This run uses the ASAP7 PDK with modified .lib files. The gates' delay, capacitance and power values were changed, so the results differ from those of the original ASAP7. The other PDK files (.lef, .gds, wire RC) are unchanged.

$ cat config.mk
export PLATFORM = asap7
export DESIGN_NAME = color_spi_rx
export DESIGN_NICKNAME = d
export VERILOG_FILES = /design/src/rtl/color_spi_rx.sv
export SDC_FILE = /design/constraint.sdc
export NUM_CORES = 1
export LEC_CHECK = 0
export BUFFER_PORTS_ARGS = -buffer_cell BUFx2_ASAP7_75t_R
export CAP_MARGIN = 20
export CORE_MARGIN = 1
export CORE_UTILIZATION = 24
export CORNER = TC
export CTS_BUF_LIST = BUFx4_ASAP7_75t_R BUFx8_ASAP7_75t_R
export DETAILED_ROUTE_END_ITERATION = 6
export GPL_ROUTABILITY_DRIVEN = 1
export GPL_TIMING_DRIVEN = 0
export PLACE_DENSITY = 0.49
export SYNTH_ARGS = -nofsm -noshare
export SYNTH_HDL_FRONTEND = slang
export SYNTH_SLANG_ARGS = --single-unit
export TC_NLDM_LIB_FILES = /design/modified/asap7sc7p5t_AO_RVT_TT_nldm_211120.lib /design/modified/asap7sc7p5t_INVBUF_RVT_TT_nldm_220122.lib /design/modified/asap7sc7p5t_OA_RVT_TT_nldm_211120.lib /design/modified/asap7sc7p5t_SIMPLE_RVT_TT_nldm_211120.lib /design/modified/asap7sc7p5t_SEQ_RVT_TT_nldm_220123.lib
$ cat constraint.sdc
# times in ps, capacitances in fF
create_clock -name clk -period 400 [get_ports clk]
set_clock_uncertainty 10 [all_clocks]
set_input_delay 20 -clock clk [delete_from_list [all_inputs] [get_ports clk]]
set_output_delay 20 -clock clk [all_outputs]
set_load 2 [all_outputs]
$ cat src/rtl/color_spi_rx.sv
// color_spi_rx: receives a GRB colour string over a slave-only SPI link
// (sck/sdi/cs_n from an MCU) and presents the last complete frame to the LED
// shifter. SPI pins are resynchronised into the clk domain. A frame is
// accepted only if exactly 24*N_LEDS bits arrive while cs_n is low.
module color_spi_rx #(
    parameter int          N_LEDS        = 6,
    parameter logic [23:0] DEFAULT_COLOR = 24'h000000
) (
    input  logic                 clk,
    input  logic                 reset,
    input  logic                 sck,
    input  logic                 sdi,
    input  logic                 cs_n,
    output logic [24*N_LEDS-1:0] color_string,
    output logic                 frame_valid,
    output logic                 frame_err,
    output logic                 busy
);

    localparam int FRAME_BITS = 24 * N_LEDS;
    localparam int CNT_W      = $clog2(FRAME_BITS + 2);

    localparam logic [CNT_W-1:0] CNT_FULL = CNT_W'(FRAME_BITS);
    localparam logic [CNT_W-1:0] CNT_SAT  = CNT_W'(FRAME_BITS + 1);

    typedef enum logic {
        IDLE = 1'b0,
        RECV = 1'b1
    } state_t;

    // Synchronizer chains: meta -> sync, plus a delayed copy for edge detection.
    logic sck_meta_q, sck_sync_q, sck_prev_q;
    logic sdi_meta_q, sdi_sync_q;
    logic cs_meta_q,  cs_sync_q,  cs_prev_q;

    state_t state_q, state_d;

    logic [CNT_W-1:0]      cnt_q,   cnt_d;
    logic [FRAME_BITS-1:0] shift_q, shift_d;
    logic [FRAME_BITS-1:0] color_q, color_d;
    logic                  valid_q, valid_d;
    logic                  err_q,   err_d;

    logic sck_rise;
    logic cs_fall;
    logic cs_rise;

    // Two-flop synchronizers plus one delay stage for the edge detectors.
    // NOTE: sequential state uses non-blocking assignments so every flop
    // samples its input from before the edge, regardless of statement order.
    always_ff @(posedge clk) begin
        if (!reset) begin
            sck_meta_q <= 1'b0;
            sck_sync_q <= 1'b0;
            sck_prev_q <= 1'b0;
            sdi_meta_q <= 1'b0;
            sdi_sync_q <= 1'b0;
            cs_meta_q  <= 1'b1;
            cs_sync_q  <= 1'b1;
            cs_prev_q  <= 1'b1;
        end else begin
            sck_meta_q <= sck;
            sck_sync_q <= sck_meta_q;
            sck_prev_q <= sck_sync_q;
            sdi_meta_q <= sdi;
            sdi_sync_q <= sdi_meta_q;
            cs_meta_q  <= cs_n;
            cs_sync_q  <= cs_meta_q;
            cs_prev_q  <= cs_sync_q;
        end
    end

    assign sck_rise = sck_sync_q  & ~sck_prev_q;
    assign cs_fall  = ~cs_sync_q  &  cs_prev_q;
    assign cs_rise  = cs_sync_q   & ~cs_prev_q;

    // State register and datapath registers.
    // NOTE: the shift register is a plain flop array, not a RAM, so clearing
    // it on reset costs nothing beyond the reset mux on each bit.
    always_ff @(posedge clk) begin
        if (!reset) begin
            state_q <= IDLE;
            cnt_q   <= '0;
            shift_q <= '0;
            color_q <= {N_LEDS{DEFAULT_COLOR}};
            valid_q <= 1'b0;
            err_q   <= 1'b0;
        end else begin
            state_q <= state_d;
            cnt_q   <= cnt_d;
            shift_q <= shift_d;
            color_q <= color_d;
            valid_q <= valid_d;
            err_q   <= err_d;
        end
    end

    // Next-state logic: cs_n edges alone delimit a frame.
    // NOTE: every always_comb output gets a default first so no path leaves
    // it unassigned, which would otherwise infer a latch.
    always_comb begin
        state_d = state_q;
        case (state_q)
            IDLE:    if (cs_fall) state_d = RECV;
            RECV:    if (cs_rise) state_d = IDLE;
            default: state_d = IDLE;
        endcase
    end

    // Output/datapath logic: shift bits while receiving, then accept or
    // reject the frame on the closing cs_n edge. A cs_n rise masks an sck
    // rise seen in the same cycle.
    always_comb begin
        cnt_d   = cnt_q;
        shift_d = shift_q;
        color_d = color_q;
        valid_d = 1'b0;
        err_d   = 1'b0;
        case (state_q)
            IDLE: begin
                if (cs_fall) cnt_d = '0;
            end
            RECV: begin
                if (cs_rise) begin
                    if (cnt_q == CNT_FULL) begin
                        color_d = shift_q;
                        valid_d = 1'b1;
                    end else begin
                        err_d = 1'b1;
                    end
                end else if (sck_rise) begin
                    if (cnt_q < CNT_FULL) shift_d = {shift_q[FRAME_BITS-2:0], sdi_sync_q};
                    if (cnt_q != CNT_SAT) cnt_d = cnt_q + 1'b1;
                end
            end
            default: ;
        endcase
    end

    assign color_string = color_q;
    assign frame_valid  = valid_q;
    assign frame_err    = err_q;
    assign busy         = (state_q == RECV);

endmodule
$ cat asap7_excerpts/config.mk
# Some lines of asap7/config.mk
# The design's config.mk overrides what is set with ?=.
export DONT_USE_CELLS          = *x1p*_ASAP7* *xp*_ASAP7*
export DONT_USE_CELLS          += SDF* ICG*
export PLACE_DENSITY ?= 0.60
export MIN_ROUTING_LAYER       ?= M2
export MIN_CLK_ROUTING_LAYER   ?= M4
export MAX_ROUTING_LAYER       ?= M7
$ cat asap7_excerpts/tech.lef
# Some lines of asap7/lef/asap7_tech_1x_201209.lef
LAYER M1
  TYPE ROUTING ;
  DIRECTION VERTICAL ;
  PITCH 0.036 ;
  WIDTH 0.018 ;
END M1
LAYER M2
  TYPE ROUTING ;
  DIRECTION HORIZONTAL ;
  WIDTH 0.018 ;
  PITCH 0.045 0.036 ;
END M2
LAYER M3
  TYPE ROUTING ;
  DIRECTION VERTICAL ;
  PITCH 0.036 ;
  WIDTH 0.018 ;
END M3
LAYER M4
  TYPE ROUTING ;
  DIRECTION HORIZONTAL ;
  PITCH 0.048 ;
  WIDTH 0.024 ;
END M4
LAYER M5
  TYPE ROUTING ;
  DIRECTION VERTICAL ;
  PITCH 0.048 ;
  WIDTH 0.024 ;
END M5
LAYER M6
  TYPE ROUTING ;
  DIRECTION HORIZONTAL ;
  PITCH 0.064 ;
  WIDTH 0.032 ;
END M6
LAYER M7
  TYPE ROUTING ;
  DIRECTION VERTICAL ;
  PITCH 0.064 ;
  WIDTH 0.032 ;
  TYPE ROUTING ;
  DIRECTION VERTICAL ;
END M7
# Some lines of asap7/lef/asap7sc7p5t_28_R_1x_220121a.lef
SITE asap7sc7p5t
  CLASS CORE ;
  SIZE 0.054 BY 0.270 ;
END asap7sc7p5t
$ cat asap7_excerpts/setRC.tcl
# Some lines of asap7/setRC.tcl
# Resistance in kohm and capacitance in fF, per um of wire. Final timing uses extracted values instead.
set_layer_rc -layer M2 -resistance 4.62311E-02 -capacitance 1.84542E-01
set_layer_rc -layer M3 -resistance 3.63251E-02 -capacitance 1.53955E-01
set_layer_rc -layer M4 -resistance 2.03083E-02 -capacitance 1.89434E-01
set_layer_rc -layer M5 -resistance 1.93005E-02 -capacitance 1.71593E-01
set_layer_rc -layer M6 -resistance 1.18619E-02 -capacitance 1.76146E-01
set_layer_rc -layer M7 -resistance 1.25311E-02 -capacitance 1.47030E-01
set_wire_rc -signal -resistance 3.23151E-02 -capacitance 1.73323E-01
set_wire_rc -clock -resistance 5.13971E-02 -capacitance 1.44549E-01
$ cat asap7_excerpts/modified/cells.lib
/* Modified .lib (not the original ASAP7 values) */
/* An excerpt, not the whole library; the values are the modified ones that the flow read. It holds,
   for a selection of cell families, the type with the most total area after synthesis of the first
   run. Some cells of the worst setup path after synthesis of the first run are included. Delay
   tables are given for some arcs of that path, cut to the rows and columns near its slews and
   loads. Of an arc's conditions, only those that set its delay on the path are kept. Further tables
   are examples, with their first few index points only. Units and nominal conditions, the same in
   each file, are given once. Everything else is left out. */
/* /design/modified/asap7sc7p5t_AO_RVT_TT_nldm_211120.lib (modified) */
library (asap7sc7p5t_AO_RVT_TT_nldm_211120) {
  delay_model : table_lookup;
  capacitive_load_unit (1,ff);
  leakage_power_unit : "1pW";
  time_unit : "1ps";
  voltage_unit : "1V";
  nom_voltage : 0.7;
  lu_table_template (delay_template_7x7_x1) {
    variable_1 : input_net_transition;
    variable_2 : total_output_net_capacitance;
  }
  power_lut_template (power_template_7x7_x1) {
    variable_1 : input_transition_time;
    variable_2 : total_output_net_capacitance;
  }
  cell (AO21x1_ASAP7_75t_R) {
    area : 0.08748;
    leakage_power () {
      value : 175.933;
    }
    pin (Y) {
      direction : output;
      function : "(A1 * A2) + (B)";
      timing () {
        related_pin : "A1";
        timing_sense : positive_unate;
        timing_type : combinational;
        cell_rise (delay_template_7x7_x1) {
          index_1 ("5, 10");
          index_2 ("0.72, 1.44, 2.88");
          values ( \
            "11.9482, 14.2934, 18.5547", \
            "12.7422, 15.0862, 19.3436" \
          );
        }
      }
      internal_power () {
        related_pin : "B";
        when : "(!A1 * !A2)";
        rise_power (power_template_7x7_x1) {
          index_1 ("5, 10");
          index_2 ("0.72, 1.44");
          values ( \
            "0.0980398, 0.101972", \
            "0.0940046, 0.0977149" \
          );
        }
      }
    }
    pin (A1) {
      direction : input;
      capacitance : 0.594947;
    }
    pin (A2) {
      direction : input;
      capacitance : 0.609921;
    }
    pin (B) {
      direction : input;
      capacitance : 0.610689;
    }
  }
}
/* /design/modified/asap7sc7p5t_INVBUF_RVT_TT_nldm_220122.lib (modified) */
library (asap7sc7p5t_INVBUF_RVT_TT_nldm_211120) {
  lu_table_template (delay_template_7x7_x1) {
    variable_1 : input_net_transition;
    variable_2 : total_output_net_capacitance;
  }
  cell (BUFx2_ASAP7_75t_R) {
    area : 0.0729;
    leakage_power () {
      value : 171.897;
    }
    pin (Y) {
      direction : output;
      function : "A";
    }
    pin (A) {
      direction : input;
      capacitance : 0.683877;
    }
  }
  cell (BUFx4f_ASAP7_75t_R) {
    area : 0.11664;
    pin (Y) {
      direction : output;
      function : "A";
      timing () {
        related_pin : "A";
        timing_sense : positive_unate;
        timing_type : combinational;
        cell_fall (delay_template_7x7_x1) {
          index_1 ("10, 20");
          index_2 ("5.76, 11.52");
          values ( \
            "13.6025, 16.787", \
            "15.8239, 19.0006" \
          );
        }
      }
    }
    pin (A) {
      direction : input;
      capacitance : 1.28536;
    }
  }
  cell (INVx1_ASAP7_75t_R) {
    area : 0.04374;
    leakage_power () {
      value : 82.3657;
    }
    pin (Y) {
      direction : output;
      function : "!A";
    }
    pin (A) {
      direction : input;
      capacitance : 0.526939;
    }
  }
  cell (INVx3_ASAP7_75t_R) {
    area : 0.0729;
    pin (Y) {
      direction : output;
      function : "!A";
      timing () {
        related_pin : "A";
        timing_sense : negative_unate;
        timing_type : combinational;
        cell_fall (delay_template_7x7_x1) {
          index_1 ("20, 40");
          index_2 ("2.88, 5.76, 11.52");
          values ( \
            "6.26305, 8.53307, 12.2213", \
            "8.2776, 11.3944, 16.0503" \
          );
        }
      }
    }
    pin (A) {
      direction : input;
      capacitance : 1.50183;
    }
  }
}
/* /design/modified/asap7sc7p5t_OA_RVT_TT_nldm_211120.lib (modified) */
library (asap7sc7p5t_OA_RVT_TT_nldm_211120) {
  lu_table_template (delay_template_7x7_x1) {
    variable_1 : input_net_transition;
    variable_2 : total_output_net_capacitance;
  }
  power_lut_template (power_template_7x7_x1) {
    variable_1 : input_transition_time;
    variable_2 : total_output_net_capacitance;
  }
  cell (OA211x2_ASAP7_75t_R) {
    area : 0.11664;
    leakage_power () {
      value : 207.564;
    }
    pin (Y) {
      direction : output;
      function : "(A1 * B * C) + (A2 * B * C)";
      timing () {
        related_pin : "B";
        timing_sense : positive_unate;
        timing_type : combinational;
        when : "(A1 * !A2 * C)";
        cell_rise (delay_template_7x7_x1) {
          index_1 ("5, 10, 20");
          index_2 ("1.44, 2.88");
          values ( \
            "24.4624, 28.2356", \
            "25.6252, 29.3945", \
            "27.8018, 31.5692" \
          );
        }
      }
      internal_power () {
        related_pin : "C";
        when : "(!A1 * A2 * B)";
        rise_power (power_template_7x7_x1) {
          index_1 ("5, 10, 20");
          index_2 ("1.44, 2.88");
          values ( \
            "0.193398, 0.199751", \
            "0.191372, 0.197868", \
            "0.18993, 0.195927" \
          );
        }
      }
    }
    pin (A1) {
      direction : input;
      capacitance : 0.624758;
    }
    pin (A2) {
      direction : input;
      capacitance : 0.661642;
    }
    pin (B) {
      direction : input;
      capacitance : 0.504079;
    }
    pin (C) {
      direction : input;
      capacitance : 0.517701;
    }
  }
}
/* /design/modified/asap7sc7p5t_SIMPLE_RVT_TT_nldm_211120.lib (modified) */
library (asap7sc7p5t_SIMPLE_RVT_TT_nldm_211120) {
  lu_table_template (delay_template_7x7_x1) {
    variable_1 : input_net_transition;
    variable_2 : total_output_net_capacitance;
  }
  cell (AND2x2_ASAP7_75t_R) {
    area : 0.08748;
    leakage_power () {
      value : 200.713;
    }
    pin (Y) {
      direction : output;
      function : "(A * B)";
      timing () {
        related_pin : "A";
        timing_sense : positive_unate;
        timing_type : combinational;
        cell_rise (delay_template_7x7_x1) {
          index_1 ("5, 10");
          index_2 ("1.44, 2.88, 5.76");
          values ( \
            "16.0897, 19.0566, 24.2114", \
            "17.0927, 20.0506, 25.2252" \
          );
        }
      }
    }
    pin (A) {
      direction : input;
      capacitance : 0.41566;
    }
    pin (B) {
      direction : input;
      capacitance : 0.452637;
    }
  }
  cell (NAND2x1_ASAP7_75t_R) {
    area : 0.08748;
    leakage_power () {
      value : 103.096;
    }
    pin (Y) {
      direction : output;
      function : "(!A) + (!B)";
      timing () {
        related_pin : "B";
        timing_sense : negative_unate;
        timing_type : combinational;
        cell_rise (delay_template_7x7_x1) {
          index_1 ("5, 10, 20, 40");
          index_2 ("0.72, 1.44");
          values ( \
            "5.72492, 7.80817", \
            "6.91016, 8.95465", \
            "9.04971, 11.4103", \
            "12.0876, 15.3084" \
          );
        }
      }
    }
    pin (A) {
      direction : input;
      capacitance : 0.861459;
    }
    pin (B) {
      direction : input;
      capacitance : 0.861588;
    }
  }
  cell (NOR2x1_ASAP7_75t_R) {
    area : 0.08748;
    leakage_power () {
      value : 175.614;
    }
    pin (Y) {
      direction : output;
      function : "(!A * !B)";
      timing () {
        related_pin : "A";
        timing_sense : negative_unate;
        timing_type : combinational;
        cell_rise (delay_template_7x7_x1) {
          index_1 ("5, 10, 20");
          index_2 ("0.72, 1.44");
          values ( \
            "5.50771, 7.17269", \
            "6.40001, 8.07812", \
            "7.81672, 9.68403" \
          );
        }
      }
    }
    pin (A) {
      direction : input;
      capacitance : 1.08147;
    }
    pin (B) {
      direction : input;
      capacitance : 1.09855;
    }
  }
  cell (OR3x1_ASAP7_75t_R) {
    area : 0.08748;
    leakage_power () {
      value : 164.973;
    }
    pin (Y) {
      direction : output;
      function : "(A) + (B) + (C)";
      timing () {
        related_pin : "A";
        timing_sense : positive_unate;
        timing_type : combinational;
        cell_rise (delay_template_7x7_x1) {
          index_1 ("5, 10");
          index_2 ("0.72, 1.44");
          values ( \
            "7.05149, 8.67345", \
            "7.93961, 9.5585" \
          );
        }
      }
    }
    pin (A) {
      direction : input;
      capacitance : 0.532358;
    }
    pin (B) {
      direction : input;
      capacitance : 0.497756;
    }
    pin (C) {
      direction : input;
      capacitance : 0.498013;
    }
  }
}
/* /design/modified/asap7sc7p5t_SEQ_RVT_TT_nldm_220123.lib (modified) */
library (asap7sc7p5t_SEQ_RVT_TT_nldm_220123) {
  lu_table_template (delay_template_7x7) {
    variable_1 : input_net_transition;
    variable_2 : total_output_net_capacitance;
  }
  power_lut_template (passive_power_template_7x1) {
    variable_1 : input_transition_time;
  }
  cell (DFFHQNx1_ASAP7_75t_R) {
    area : 0.2916;
    leakage_power () {
      value : 321.632;
    }
    pin (QN) {
      direction : output;
      function : "IQN";
      timing () {
        related_pin : "CLK";
        timing_sense : non_unate;
        timing_type : rising_edge;
        cell_rise (delay_template_7x7) {
          index_1 ("5, 10");
          index_2 ("1.44, 2.88, 5.76");
          values ( \
            "30.0199, 34.623, 42.3414", \
            "31.024, 35.6281, 43.3455" \
          );
        }
      }
    }
    pin (CLK) {
      direction : input;
      capacitance : 0.441504;
      internal_power () {
        when : "(!D * !QN)";
        fall_power (passive_power_template_7x1) {
          index_1 ("5, 10");
          values ( \
            "0.361517, 0.359355" \
          );
        }
      }
    }
    pin (D) {
      direction : input;
      capacitance : 0.519704;
    }
    ff (IQN,IQNN) {
      clocked_on : "CLK";
      next_state : "!D";
    }
  }
}
# results with the modified .lib
Yosys cells after proc, flatten, opt, wreduce, memory -nomap -nowiden
Index checks and enable logic that the tools add are counted.
{"block": "word_totals", "ff_bits": 307, "output_inout_bits": 147, "word_cells": 44}
{"block": "classes", "n_addsub": 1, "n_lt_le_gt_ge": 1, "n_eq_ne": 6, "muxes": 10, "n_bitwise": 8, "n_reduce_logical": 4}
{"op": "$mux 8", "n": 4}
{"op": "$pmux 8 s2", "n": 1}
{"op": "$add 8x1->8 const B", "n": 1}
{"op": "$eq 8x8->1 const B", "n": 1}
{"op": "$lt 8x8->1 const B", "n": 1}
{"op": "$ne 8x8->1 const B", "n": 1}
{"op": "$reduce_and 4->1", "n": 2}
{"op": "$reduce_and 3->1", "n": 2}
{"op": "$not 1->1", "n": 5}
{"op": "$mux 1", "n": 4}
{"op": "$ne 2x1->1 const B", "n": 2}
{"op": "$ne 2x2->1 const B", "n": 2}
{"op": "$and 1x1->1", "n": 3}
{"op": "$pmux 1 s2", "n": 1}

Logic depth before layout (Yosys ltp)
Gate-level depths: netlist of the first run.
{"block": "logic_depth", "word_depth": 5, "mapped_depth": 8, "mapped_depth_nobuf": 5}

Worst setup path after synthesis of the first run
OpenSTA, ideal clock, no wires.
{"block": "synth_path", "path_kind": "flip-flop to flip-flop", "from": "reg state_q (netlist: busy)", "to": "reg shift_q[17]", "setup_time_ps": 11.0, "arrival_ps": 175.4, "slack_ps": 203.5, "path_stages_with_launch": 9, "n_path_buf": 3, "period_less_slack_ps": 196.5, "path_cell_list": "DFFHQNx1 INVx3 OA21x2 OA211x2 BUFx3 BUFx4f BUFx3 NAND2x1 OA211x2"}
{"block": "synth_between", "elab_chain_len": 1}
{"element": "from (decl)", "line": "36", "text": "state_t state_q, state_d;"}
{"element": "from (signal assigned)", "line": "89", "text": "state_q <= state_d;"}
{"element": "$reduce_and 4->1 (no line)"}
{"element": "to (signal assigned)", "line": "91", "text": "shift_q <= shift_d;"}
{"element": "to (decl)", "line": "39", "text": "logic [FRAME_BITS-1:0] shift_q, shift_d;"}
No other way between the ends.
A chain may end at the register's enable or synchronous reset.

Worst setup path in the final report of the first run
{"block": "layout_path", "from": "reg cnt_q[3]", "to": "reg color_q[85] (netlist: color_string[85])"}
{"block": "layout_between", "elab_chain_len": 2}
{"element": "from (decl)", "line": "38", "text": "logic [CNT_W-1:0] cnt_q, cnt_d;"}
{"element": "from (signal assigned)", "line": "90", "text": "cnt_q <= cnt_d;"}
{"element": "$eq 8x8->1", "line": "125", "text": "if (cnt_q == CNT_FULL) begin"}
{"element": "$reduce_and 3->1 (no line)"}
{"element": "to (signal assigned)", "line": "85", "text": "color_q <= {N_LEDS{DEFAULT_COLOR}};"}
{"element": "to (signal assigned)", "line": "92", "text": "color_q <= color_d;"}
{"element": "to (decl)", "line": "40", "text": "logic [FRAME_BITS-1:0] color_q, color_d;"}
No other way between the ends.

The excerpt's cells in the synthesized netlist of the first run
{"cell": "DFFHQNx1", "n": 307, "total_area_um2": 89.521}
{"cell": "OA211x2", "n": 294, "total_area_um2": 34.292}
{"cell": "AO21x1", "n": 152, "total_area_um2": 13.297}
{"cell": "NAND2x1", "n": 151, "total_area_um2": 13.209}
{"cell": "INVx1", "n": 301, "total_area_um2": 13.166}
{"cell": "BUFx2", "n": 79, "total_area_um2": 5.759}
{"cell": "AND2x2", "n": 11, "total_area_um2": 0.962}
{"cell": "NOR2x1", "n": 5, "total_area_um2": 0.437}
{"cell": "OR3x1", "n": 5, "total_area_um2": 0.437}
{"cell": "BUFx4f", "n": 1, "total_area_um2": 0.117}
{"cell": "INVx3", "n": 1, "total_area_um2": 0.073}
{"cell": "types not in the excerpt (13)", "n": 53, "total_area_um2": 5.351}
{"cell": "all cells", "n": 1360, "total_area_um2": 176.622}

Worst setup path after synthesis of the first run, arc by arc
OpenSTA, ideal clock, no wires.
{"block": "synth_launch", "path_kind": "flip-flop to flip-flop", "launch_clock_arrival_ps": 0.0}
{"cell": "DFFHQNx1", "arc": "CLK->QN", "edges": "rise->rise", "input_transition_ps": 0.0, "fanout": 4, "load_fF": 3.85, "cell_delay_ps": 36.2}
{"cell": "INVx3", "arc": "A->Y", "edges": "rise->fall", "input_transition_ps": 26.2, "fanout": 7, "load_fF": 5.19, "cell_delay_ps": 8.9}
{"cell": "OA21x2", "arc": "B->Y", "edges": "fall->fall", "input_transition_ps": 10.0, "fanout": 3, "load_fF": 1.80, "cell_delay_ps": 17.7}
{"cell": "OA211x2", "arc": "C->Y", "edges": "fall->fall", "input_transition_ps": 11.5, "fanout": 1, "load_fF": 0.81, "cell_delay_ps": 34.0}
{"cell": "BUFx3", "arc": "A->Y", "edges": "fall->fall", "input_transition_ps": 12.2, "fanout": 9, "load_fF": 7.00, "cell_delay_ps": 16.2}
{"cell": "BUFx4f", "arc": "A->Y", "edges": "fall->fall", "input_transition_ps": 12.3, "fanout": 10, "load_fF": 7.81, "cell_delay_ps": 15.3}
{"cell": "BUFx3", "arc": "A->Y", "edges": "fall->fall", "input_transition_ps": 10.8, "fanout": 10, "load_fF": 8.62, "cell_delay_ps": 17.0}
{"cell": "NAND2x1", "arc": "B->Y", "edges": "fall->rise", "input_transition_ps": 14.4, "fanout": 1, "load_fF": 0.50, "cell_delay_ps": 7.2}
{"cell": "OA211x2", "arc": "B->Y", "edges": "rise->rise", "input_transition_ps": 8.6, "fanout": 1, "load_fF": 0.52, "cell_delay_ps": 22.9}
{"block": "synth_capture", "arrival_ps": 175.4, "required_ps": 379.0, "slack_ps": 203.5}

# results with the modified .lib
==> key figures, run 1 <==
Yosys
  – Syn. warnings: 1
  – Yosys reg bits: 307
  – Yosys cell types: 24
  – Seq/Total Area, Yosys: 0.507
  – Mapped Avg Cell Area: 0.130 µm²
  – Mapped Nets: 1365
  – Syn Inst Count: 1360
  – Synth Cell Area: 177 µm²

Die
  – Die Y: 29.1 µm
  – Initial core utilization: 0.242
  – # IOs: 152
  – Core area: 730 µm²
  – Site row count: 100
  – Die ar.: 848 µm²
  – Die extent in x: 29.1 µm

Worst setup path
  – Most common cell on crit path: BUFx3
  – Startpoint types: register
  – Delay of the slowest critical-path stage: 42 ps
  – CP required: 431 ps
  – Critical-path cell list: AND2x2, AND5x2, NAND2x1, BUFx3, BUFx3, OA211x2
  – Crit Path Category: register to register
  – Worst EP arrival: 260 ps
  – Crit-path max FO: 10
  – Slowest cell on crit path: NAND2x1
  – CP endpoint kind: register

Clocking
  – Resized cells post-CTS: 0
  – H-tree depth: 2
  – Post-cts hold buffer count: 11
  – Clk root buf: BUFx8
  – Worst-path clk slew: 10 ps
  – CTS Buf Count: 34
  – CTS Sinks: 307
  – Clock latency on the worst-skew pair: 51 ps
  – CTS tree: done
  – Postcts setup bufs: 0
  – Clk buf depth: 3

Worst hold path
  – Hold Crit Class: input pin to register

Global route
  – Top Usage Layer GRT: M2
  – First-pass GRT wire length: 6410 µm
  – Largest net degree at the start of global routing: 14
  – Vias in the first global route: 11.5k
  – Global route total overflow: 0
  – Total track usage: 0.0589
  – M4 Use GR: 0.0235
  – GRT M3 Usage: 0.115
  – M2 Resource Use GR: 0.134

Cells and area
  – Area occupied by multi-input gates: 65.2 µm²
  – Share of cells above drive strength 1: 0.404
  – FF/Latch Area: 89.5 µm²
  – Total Nets Final: 1563
  – Area Overhead vs Synth: 15.2%
  – Core Util, Final: 0.279
  – Commonest non-fill, non-tap cell in the layout: INVx1
  – Number of fill cells: 3365
  – Most frequent cells in the layout: 308 x INVx1, 307 x DFFHQNx1, 294 x OA211x2, 241 x BUFx2, 152 x AO21x1
  – Number of diodes: 0

Placement
  – Port buffer count: 151
  – GP Congestion: 0.543
  – Dpl hpwl: 2970 µm

STA
  – Setup_tns: 0 ps
  – RSZ-0062 raised after global routing: false
  – Max Fclk: 4350 MHz
  – Final Setup Violations: 0
  – Minimum clock period: 230 ps
  – Final Hold Vio Count: 0
  – Max-Slew Margin vs Limit: 0.736
  – Max-slew violation count: 0
  – Fin crit share: 0.574
  – Final hold slack: 6.99 ps
  – Worst-margin pin slew: 84.5 ps

Route
  – Antenna-violating nets left: 0
  – Drt pass-1 iters: 4
  – Wirelength per Cell: 2.31 µm
  – Vias per Instance: 6.60
  – Initial DRC Count: 295
  – Number of remaining DRC errors: 0
  – Vias: 12.1k
  – Routed Wire Length: 4230 µm

Power and ir drop
  – LEAKAGE: 291 nW
  – Pwr dens: 6150 nW/µm²
  – Peak supply drop: 2.43 mV

Flow run
  – Max-Cap Viols: 0

Status
  – Status: finished, final reports clean
[Yosys cell counts]
library cell | number | area, µm²
AND2x2 | 11 | 0.962
AND3x1 | 4 | 0.350
AND4x1 | 2 | 0.204
AND5x1 | 1 | 0.117
AND5x2 | 1 | 0.292
AO211x2 | 1 | 0.233
AO21x1 | 152 | 13.3
AO32x1 | 1 | 0.117
AOI211x1 | 1 | 0.175
AOI21x1 | 1 | 0.117
BUFx2 | 79 | 5.76
BUFx3 | 32 | 2.80
BUFx4f | 1 | 0.117
DFFHQNx1 | 307 | 89.5
INVx1 | 301 | 13.2
INVx3 | 1 | 0.0729
NAND2x1 | 151 | 13.2
NOR2x1 | 5 | 0.437
OA211x2 | 294 | 34.3
OA21x2 | 3 | 0.306
OAI21x1 | 2 | 0.233
OR2x2 | 2 | 0.175
OR3x1 | 5 | 0.437
OR5x1 | 2 | 0.233
[cells by family (layout without fill, tap and decap cells)]
| logic type | count (synthesis) | count (layout) | synth area share |
|---|---|---|---|
| compound gates | 455 | 455 | 0.276 |
| buf+inv | 414 | 634 | 0.124 |
| flops | 307 | 307 | 0.507 |
| simple gates | 184 | 184 | 0.0930 |
[worst max-delay path, delay by kind of cell, from the launching register on]
kind / cells / cell delay (ps)
AOI/OAI and AO/OA: 1 / 26
buffers and inverters: 2 / 47
DFF: 1 / 38
and+or+nand+nor: 3 / 93
[report_power, final]
| group | leakage (nW) | internal [mW] | switching, mW | total, mW |
|---|---|---|---|---|
| clock network | 12.7 | 0.283 | 0.335 | 0.617 |
| registers | 94.1 | 0.586 | 0.00391 | 0.590 |
| logic | 184 | 0.0149 | 0.0294 | 0.0445 |
[worst paths after layout]
| kind | start | to | slack [ps] | cells after the start |
|---|---|---|---|---|
| min | sdi | sdi_meta_q | 7 | 5 |
| max | cnt_q[3] | color_string[85] | 170 | 6 |
| min reg2reg | cs_meta_q | cs_sync_q | 13 | 1 |
| max reg2reg | cnt_q[3] | color_string[85] | 170 | 6 |
[metrics by stage]
step / setup slack [ps] / instance area [µm²] / instances / total power, mW
2_1_floorplan: 204 / 177 / 1360 / 0.637
3_3_place_gp: 166 / 195 / 1762 / 0.646
3_5_place_dp: 166 / 195 / 1762 / 0.646
4_1_cts: 166 / 203 / 1831 / 1.27
5_1_grt: 158 / 203 / 1831 / 1.30
6_report: 170 / 203 / 1831 / 1.25
[final cells by class]
cell class | instances | share of cell area
plain buffers | 112 | 0.0426
clock buffers | 34 | 0.0292
clock inverters | 24 | 0.00881
inverters | 302 | 0.0651
multi-input cells | 639 | 0.320
flip-flops and latches | 307 | 0.440
well taps | 251 | 0.0360
repair buffers | 162 | 0.0580
[metal layers]
layer,wire length (µm),up-vias
M4,329,134
M5,128,0
M1,-,4860
M3,1960,468
M2,1800,6616
M7,0,-
M6,0,0
No activity file was read; power rests on OpenSTA's default activity.
==> run 2, diff against run 1 <==
- ABC_AREA: not set -> 1
- PLACE_DENSITY: 0.49 -> 0.48
- clock period: 400 -> 238 ps (I/O delays scaled with it)
# results with the modified .lib
==> run 2 against run 1 <==
  * Non-clock buffer count is 6 lower
  * Via count shrank 7.0%
  * Die area up 10%
  * Flip-flop and latch count is the same
  * Synthesized cell count increased by 0.51%
  * Design area increased by 9.8%
  * Final cell count is 1.6% higher
  * Critical path depth rose by 1
  * Sequential share of layout area is 3.9 points lower
  * Sequential power up 69%
  * Core utilization decreased by 0.23 points
  * Largest power group unchanged
==> key figures, run 2 <==
Status
  – Status: finished, final reports clean (unchanged)

Power and ir drop
  – Total Power: 2.13 mW (was 1.25 mW)
  – LEAKAGE: 289 nW (was 291 nW)
  – Peak supply drop: 2.87 mV (was 2.43 mV)
  – Pwr dens: 9560 nW/µm² (was 6150 nW/µm²)

Worst setup path
  – Worst EP arrival: 224 ps (was 260 ps)
  – Crit-path max FO: 10 (unchanged)
  – Startpoint types: register (unchanged)
  – CP endpoint kind: register (unchanged)
  – Delay of the slowest critical-path stage: 38 ps (was 42 ps)
  – Slowest cell on crit path: DFFHQNx1 (was NAND2x1)
  – CP required: 268 ps (was 431 ps)
  – Crit Path Category: register to register (unchanged)
  – CP top delay family: simple AND/OR/NAND/NOR gates (unchanged)
  – Critical-path cell list: NAND2x1, OR3x1, NOR3x2, BUFx6f, BUFx3, NOR2x1, AOI211x1 (was AND2x2, AND5x2, NAND2x1, BUFx3, BUFx3, OA211x2)
  – WP buf/inv: 2 (unchanged)

Die
  – Die extent in x: 30.5 µm (was 29.1 µm)
  – Die Y: 30.5 µm (was 29.1 µm)
  – Die ar.: 933 µm² (was 848 µm²)
  – Site row count: 105 (was 100)
  – Core area: 808 µm² (was 730 µm²)
  – Initial core utilization: 0.242 (about the same)
  – # IOs: 152 (unchanged)

Global route
  – Vias in the first global route: 11.2k (was 11.5k)
  – Largest net degree at the start of global routing: 14 (unchanged)
  – Total track usage: 0.0535 (was 0.0589)
  – First-pass GRT wire length: 6310 µm (was 6410 µm)
  – Global route total overflow: 0 (unchanged)

Clocking
  – CTS Buf Count: 35 (was 34)
  – Clk root buf: BUFx8 (unchanged)
  – H-tree depth: 2 (unchanged)
  – CTS tree: done (unchanged)
  – Clock latency on the worst-skew pair: 52 ps (was 51 ps)
  – CTS Sinks: 307 (unchanged)
  – Resized cells post-CTS: 0 (unchanged)
  – Postcts setup bufs: 0 (unchanged)
  – Worst-path clk slew: 10 ps (about the same)
  – Clk buf depth: 3 (unchanged)
  – Post-cts hold buffer count: 20 (was 11)

Placement
  – Port buffer count: 150 (was 151)
  – GP Congestion: 0.515 (was 0.543)
  – DP Cell Count: 1780 (was 1762)
  – Dpl hpwl: 2890 µm (was 2970 µm)

Flow run
  – Max-Cap Viols: 0 (unchanged)

Route
  – Vias: 11.2k (was 12.1k)
  – Drt pass-1 iters: 3 (was 4)
  – Antenna-violating nets left: 0 (unchanged)
  – Routed Wire Length: 4050 µm (was 4230 µm)
  – Initial DRC Count: 181 (was 295)
  – Number of remaining DRC errors: 0 (unchanged)
  – Wirelength per Cell: 2.18 µm (was 2.31 µm)
  – Vias per Instance: 6.04 (was 6.60)

Worst hold path
  – Hold Crit Class: input pin to register (unchanged)

Yosys
  – Synth Cell Area: 196 µm² (was 177 µm²)
  – Leading area contributor after synthesis: DFFHQNx1 (unchanged)
  – Mapped Avg Cell Area: 0.143 µm² (was 0.130 µm²)
  – Seq/Total Area, Yosys: 0.458 (was 0.507)
  – Synth top area share: 0.458 (was 0.507)
  – Synth cell count leaders: 307 x DFFHQNx1, 306 x INVx1, 302 x NOR2x1 (was 307 x DFFHQNx1, 301 x INVx1, 294 x OA211x2)
  – Mapped Nets: 1372 (was 1365)
  – Primary FF master, synth: DFFHQNx1 (unchanged)
  – Syn Inst Count: 1367 (was 1360)
  – Yosys cell types: 24 (unchanged)
  – Syn. warnings: 1 (unchanged)
  – Most common cell in the netlist: DFFHQNx1 (unchanged)
  – Top cells by area, synth: DFFHQNx1 46%, AOI211x1 26%, NOR2x1 14% (was DFFHQNx1 51%, OA211x2 19%, AO21x1 7.5%)
  – Ys async rst share: 0 (unchanged)
  – Yosys reg bits: 307 (unchanged)

STA
  – Minimum clock period: 193 ps (was 230 ps)
  – Max-slew violation count: 0 (unchanged)
  – Worst-margin pin slew: 64.9 ps (was 84.5 ps)
  – Max-Slew Margin vs Limit: 0.797 (was 0.736)
  – Final Hold Vio Count: 0 (unchanged)
  – Max Fclk: 5180 MHz (was 4350 MHz)
  – Setup_tns: 0 ps (unchanged)
  – Fin crit share: 0.812 (was 0.574)
  – RSZ-0062 raised after global routing: false (unchanged)
  – Final Setup Violations: 0 (unchanged)

Cells and area
  – Total Nets Final: 1579 (was 1563)
  – Area Overhead vs Synth: 14.2% (was 15.2%)
  – Number of fill cells: 3663 (was 3365)
  – Share of cells above drive strength 1: 0.209 (was 0.404)
  – Commonest non-fill, non-tap cell in the layout: INVx1 (unchanged)
  – Number of diodes: 0 (unchanged)
  – Final cell count without fillers: 1860 (was 1831)
  – Most frequent cells in the layout: 314 x INVx1, 307 x DFFHQNx1, 302 x NOR2x1, 288 x AOI211x1, 218 x BUFx2 (was 308 x INVx1, 307 x DFFHQNx1, 294 x OA211x2, 241 x BUFx2, 152 x AO21x1)
run 2: cell types whose count changed in the layout (fill, tap and decap cells not counted), sizes merged, moves of 8 or more:
cell    change
NOR2      +297
OA211     -294
AOI211    +287
AO21      -151
NAND2     -126
AOI21      +11
AND2        -8
run 2: metal layers:
metal,vias to the layer above,wire length [µm],global-route usage
M7,-,0,0
M6,0,0,0
M1,4738,-,-
M3,286,1880,0.104
M2,6072,1790,0.125
M4,137,215,0.0158
M5,0,163,0.0164
run 2: power by group:
group	internal [mW]	total (mW)	switching, mW
clock network	0.488	1.05	0.563
registers	0.986	0.995	0.00985
logic	0.0220	0.0881	0.0659
total	1.50	2.13	0.639
run 2: final timing paths:
kind,from,slack [ps],end,cells after the start
hold reg to reg,sdi_meta_q,15,sdi_sync_q,1
setup / recovery,cnt_q[3],45,color_string[98],7
hold / removal,sck,7,sck_meta_q,6
setup reg to reg,cnt_q[3],45,color_string[98],7
run 2: tightest hold or removal path, stage by stage:
cell,delay [ps]
BUFx2,9
BUFx2,10
BUFx2,10
BUFx2,10
AND2x2,14
BUFx2,10
run 2: stage by stage:
stage                     utilization  hold slack [ps]  setup slack [ps]  instance area [µm²]
after CTS                       0.276            0.150              36.7                  223
after global placement          0.265             16.1              42.5                  214
after floorplan                     -             6.61              81.8                  196
final                           0.276             7.27              44.8                  223
after detailed placement        0.265             16.8              40.9                  214
after global routing            0.276             3.78              30.6                  223
run 2: layout make-up:
| class | instances | area [µm²] | share of cell area |
|---|---|---|---|
| plain buffers | 98 | 8.86 | 0.0397 |
| clock buffers | 35 | 6.12 | 0.0274 |
| clock inverters | 25 | 1.63 | 0.00731 |
| inverters | 307 | 13.5 | 0.0603 |
| multi-input cells | 655 | 83.7 | 0.375 |
| flip-flops and latches | 307 | 89.5 | 0.401 |
| well taps | 263 | 7.67 | 0.0343 |
| repair buffers | 170 | 12.4 | 0.0555 |
run 2: cell families after synthesis:
| kind of cell | count (synthesis) | synth area share |
|---|---|---|
| DFF | 307 | 0.458 |
| and+or+nand+nor | 348 | 0.159 |
| xor gates and xnor gates | 1 | 0.000820 |
| AOI/OAI and AO/OA | 306 | 0.268 |
| buffers and inverters | 405 | 0.114 |
==> run 3, diff against run 2 <==
- PLACE_DENSITY: 0.48 -> 0.5
- clock period: 238 -> 170 ps (I/O delays scaled with it)
# results with the modified .lib
==> run 3 against run 2 <==
  * The run now ends with setup timing unresolved
  * Worst hold slack gained 2.3 ps
  * Combinational power grew 45%
  * Critical path depth is the same
  * Final cell count grew 0.97%
  * Clock-buffer cell count is the same
  * Global-route usage is essentially flat
  * Wire length grew 1.2%
  * Non-clock buffer count grew 19
  * Total power grew 41%
  * Sequential power grew 40%
  * Critical endpoint is now shift_q[69]
  * Largest power group unchanged
==> key figures, run 3 (synthesis gave the netlist of run 2 again) <==
Status
  – Status: finished with violations (was finished, final reports clean)
  – Violations in the final reports: setup timing

Global route
  – First-pass GRT wire length: 6260 µm (was 6310 µm)
  – Largest net degree at the start of global routing: 15 (was 14)
  – Total track usage: 0.0533 (was 0.0535)
  – Global route total overflow: 0 (unchanged)
  – Vias in the first global route: 11.1k (was 11.2k)

STA
  – Fin crit share: 1.05 (was 0.812)
  – Max Fclk: 5590 MHz (was 5180 MHz)
  – Final hold slack: 9.52 ps (was 7.27 ps)
  – RSZ-0062 raised after global routing: true (was false)
  – Final Hold Vio Count: 0 (unchanged)
  – Max-Slew Margin vs Limit: 0.748 (was 0.797)
  – Minimum clock period: 179 ps (was 193 ps)
  – Crit path setup slack, layout: -9.01 ps (was 44.8 ps)
  – Final Setup Violations: 35 (was 0)
  – Max-slew violation count: 0 (unchanged)
  – Worst-margin pin slew: 80.6 ps (was 64.9 ps)

Route
  – M2 WL: 1760 µm (was 1790 µm)
  – Routed Wire Length: 4100 µm (was 4050 µm)
  – Drt pass-1 iters: 3 (unchanged)
  – WL M3: 1910 µm (was 1880 µm)
  – Vias: 11.2k (about the same)
  – M4 wire length: 283 µm (was 215 µm)
  – Initial DRC Count: 119 (was 181)
  – Number of remaining DRC errors: 0 (unchanged)
  – Vias per Instance: 5.96 (was 6.04)
  – Wirelength per Cell: 2.18 µm (about the same)
  – Antenna-violating nets left: 0 (unchanged)

Clocking
  – Clock latency on the worst-skew pair: 51 ps (was 52 ps)
  – CTS tree: done (unchanged)
  – Worst-path clk slew: 10 ps (about the same)
  – Clk buf depth: 3 (unchanged)
  – H-tree depth: 2 (unchanged)
  – CTS Sinks: 307 (unchanged)
  – CTS Buf Count: 34 (was 35)
  – Clk root buf: BUFx8 (unchanged)

Cells and area
  – Commonest non-fill, non-tap cell in the layout: DFFHQNx1 (was INVx1)
  – Area Overhead vs Synth: 17.7% (was 14.2%)
  – Share of cells above drive strength 1: 0.225 (was 0.209)
  – Final cell count without fillers: 1878 (was 1860)
  – Final instance area: 230 µm² (was 223 µm²)
  – Total Nets Final: 1597 (was 1579)
  – Number of diodes: 0 (unchanged)
  – Most frequent cells in the layout: 307 x DFFHQNx1, 306 x INVx1, 301 x NOR2x1, 288 x AOI211x1, 207 x BUFx2 (was 314 x INVx1, 307 x DFFHQNx1, 302 x NOR2x1, 288 x AOI211x1, 218 x BUFx2)
  – Core Util, Final: 0.285 (was 0.276)

Worst setup path
  – CP required: 201 ps (was 268 ps)
  – Crit-path max FO: 11 (was 10)
  – CP endpoint kind: register (unchanged)
  – Worst EP arrival: 210 ps (was 224 ps)
  – Critical-path cell list: NOR2x2, NOR3x2, NAND2x2, BUFx6f, BUFx12f, BUFx6f, AOI211x1 (was NAND2x1, OR3x1, NOR3x2, BUFx6f, BUFx3, NOR2x1, AOI211x1)
  – R2R cell count: 7 (unchanged)
  – Most common cell on crit path: BUFx6f
  – Startpoint types: register (unchanged)
  – Crit Path Category: register to register (unchanged)
  – Slowest cell on crit path: DFFHQNx1 (unchanged)
  – Delay of the slowest critical-path stage: 38 ps (about the same)

Die
  – Die Y: 30.5 µm (unchanged)
  – Die extent in x: 30.5 µm (unchanged)
  – # IOs: 152 (unchanged)
  – Initial core utilization: 0.242 (unchanged)
  – Site row count: 105 (unchanged)
  – Core area: 808 µm² (unchanged)
  – Die ar.: 933 µm² (unchanged)

Placement
  – Post-Place Setup Slack: -25.4 ps (was 40.9 ps)
  – DP Area: 214 µm² (unchanged)
  – GP Congestion: 0.513 (was 0.515)
  – Port buffer count: 150 (unchanged)
  – Dpl hpwl: 2900 µm (was 2890 µm)
  – DP Cell Count: 1780 (unchanged)

Flow run
  – Max-Cap Viols: 0 (unchanged)

Power and ir drop
  – Pwr dens: 13100 nW/µm² (was 9560 nW/µm²)
  – LEAKAGE: 315 nW (was 289 nW)
  – Peak supply drop: 3.68 mV (was 2.87 mV)

Worst hold path
  – Hold Crit Class: input pin to register (unchanged)
  – Hold Crit Depth: 7 (was 6)
==> run 3: layout make-up <==
cell class | instances | area [µm²]
fill | 3571 | 578
sequential | 307 | 89.5
multi-input combinational | 655 | 83.9
timing repair buffer | 190 | 14.7
inverter | 307 | 13.5
buffer | 97 | 12.6
tap | 263 | 7.67
clock buffer | 35 | 6.12
clock inverter | 24 | 2.14
==> run 3: power by group <==
part	leakage [nW]	internal, mW	switching [mW]
registers	94.1	1.38	0.0138
clock network	13.4	0.688	0.796
logic	207	0.0339	0.0942
total	315	2.10	0.904
==> run 3: final timing paths <==
| check | from | end | slack (ps) |
|---|---|---|---|
| setup / recovery | cs_sync_q | shift_q[69] | -9 |
| hold / removal | reset | cnt_q[0] | 10 |
| hold reg to reg | sdi_meta_q | sdi_sync_q | 17 |
| setup reg to reg | cs_sync_q | shift_q[69] | -9 |
==> run 3: through the flow <==
stage	power [mW]	setup TNS (ps)
global route	3.14	-1168
detailed placement	1.54	-4296
CTS	3.06	-6.60
global placement	1.54	-4845
floorplan	1.52	0
finish	3.01	-226
==> run 3: critical path: cells and delay by family, from the launching register on <==
kind / cells / cell delay [ps]
and+or+nand+nor: 3 / 32
AOI/OAI and AO/OA: 1 / 11
buffers and inverters: 3 / 48
DFF: 1 / 38
==> run 3: metal layers <==
layer  vias up  part of all wire  global-route usage
M6           0                 0                   0
M2        5996              0.43               0.119
M7           -                 0                   0
M3         298              0.46               0.106
M5           0             0.036              0.0145
M1        4773                 -                   -
M4         127             0.069              0.0201
==> run 3: what timing repair did <==
| action | in CTS | in global routing |
|---|---|---|
| cloned | 1 | 3 |
| hold buffers | 21 | 0 |
| setup endpoints to repair | 289 | 247 |
| endpoints found under the hold margin | 8 | 0 |
| setup buffers | 7 | 8 |
| pin swaps | 2 | 3 |
| resized for setup | 38 | 68 |
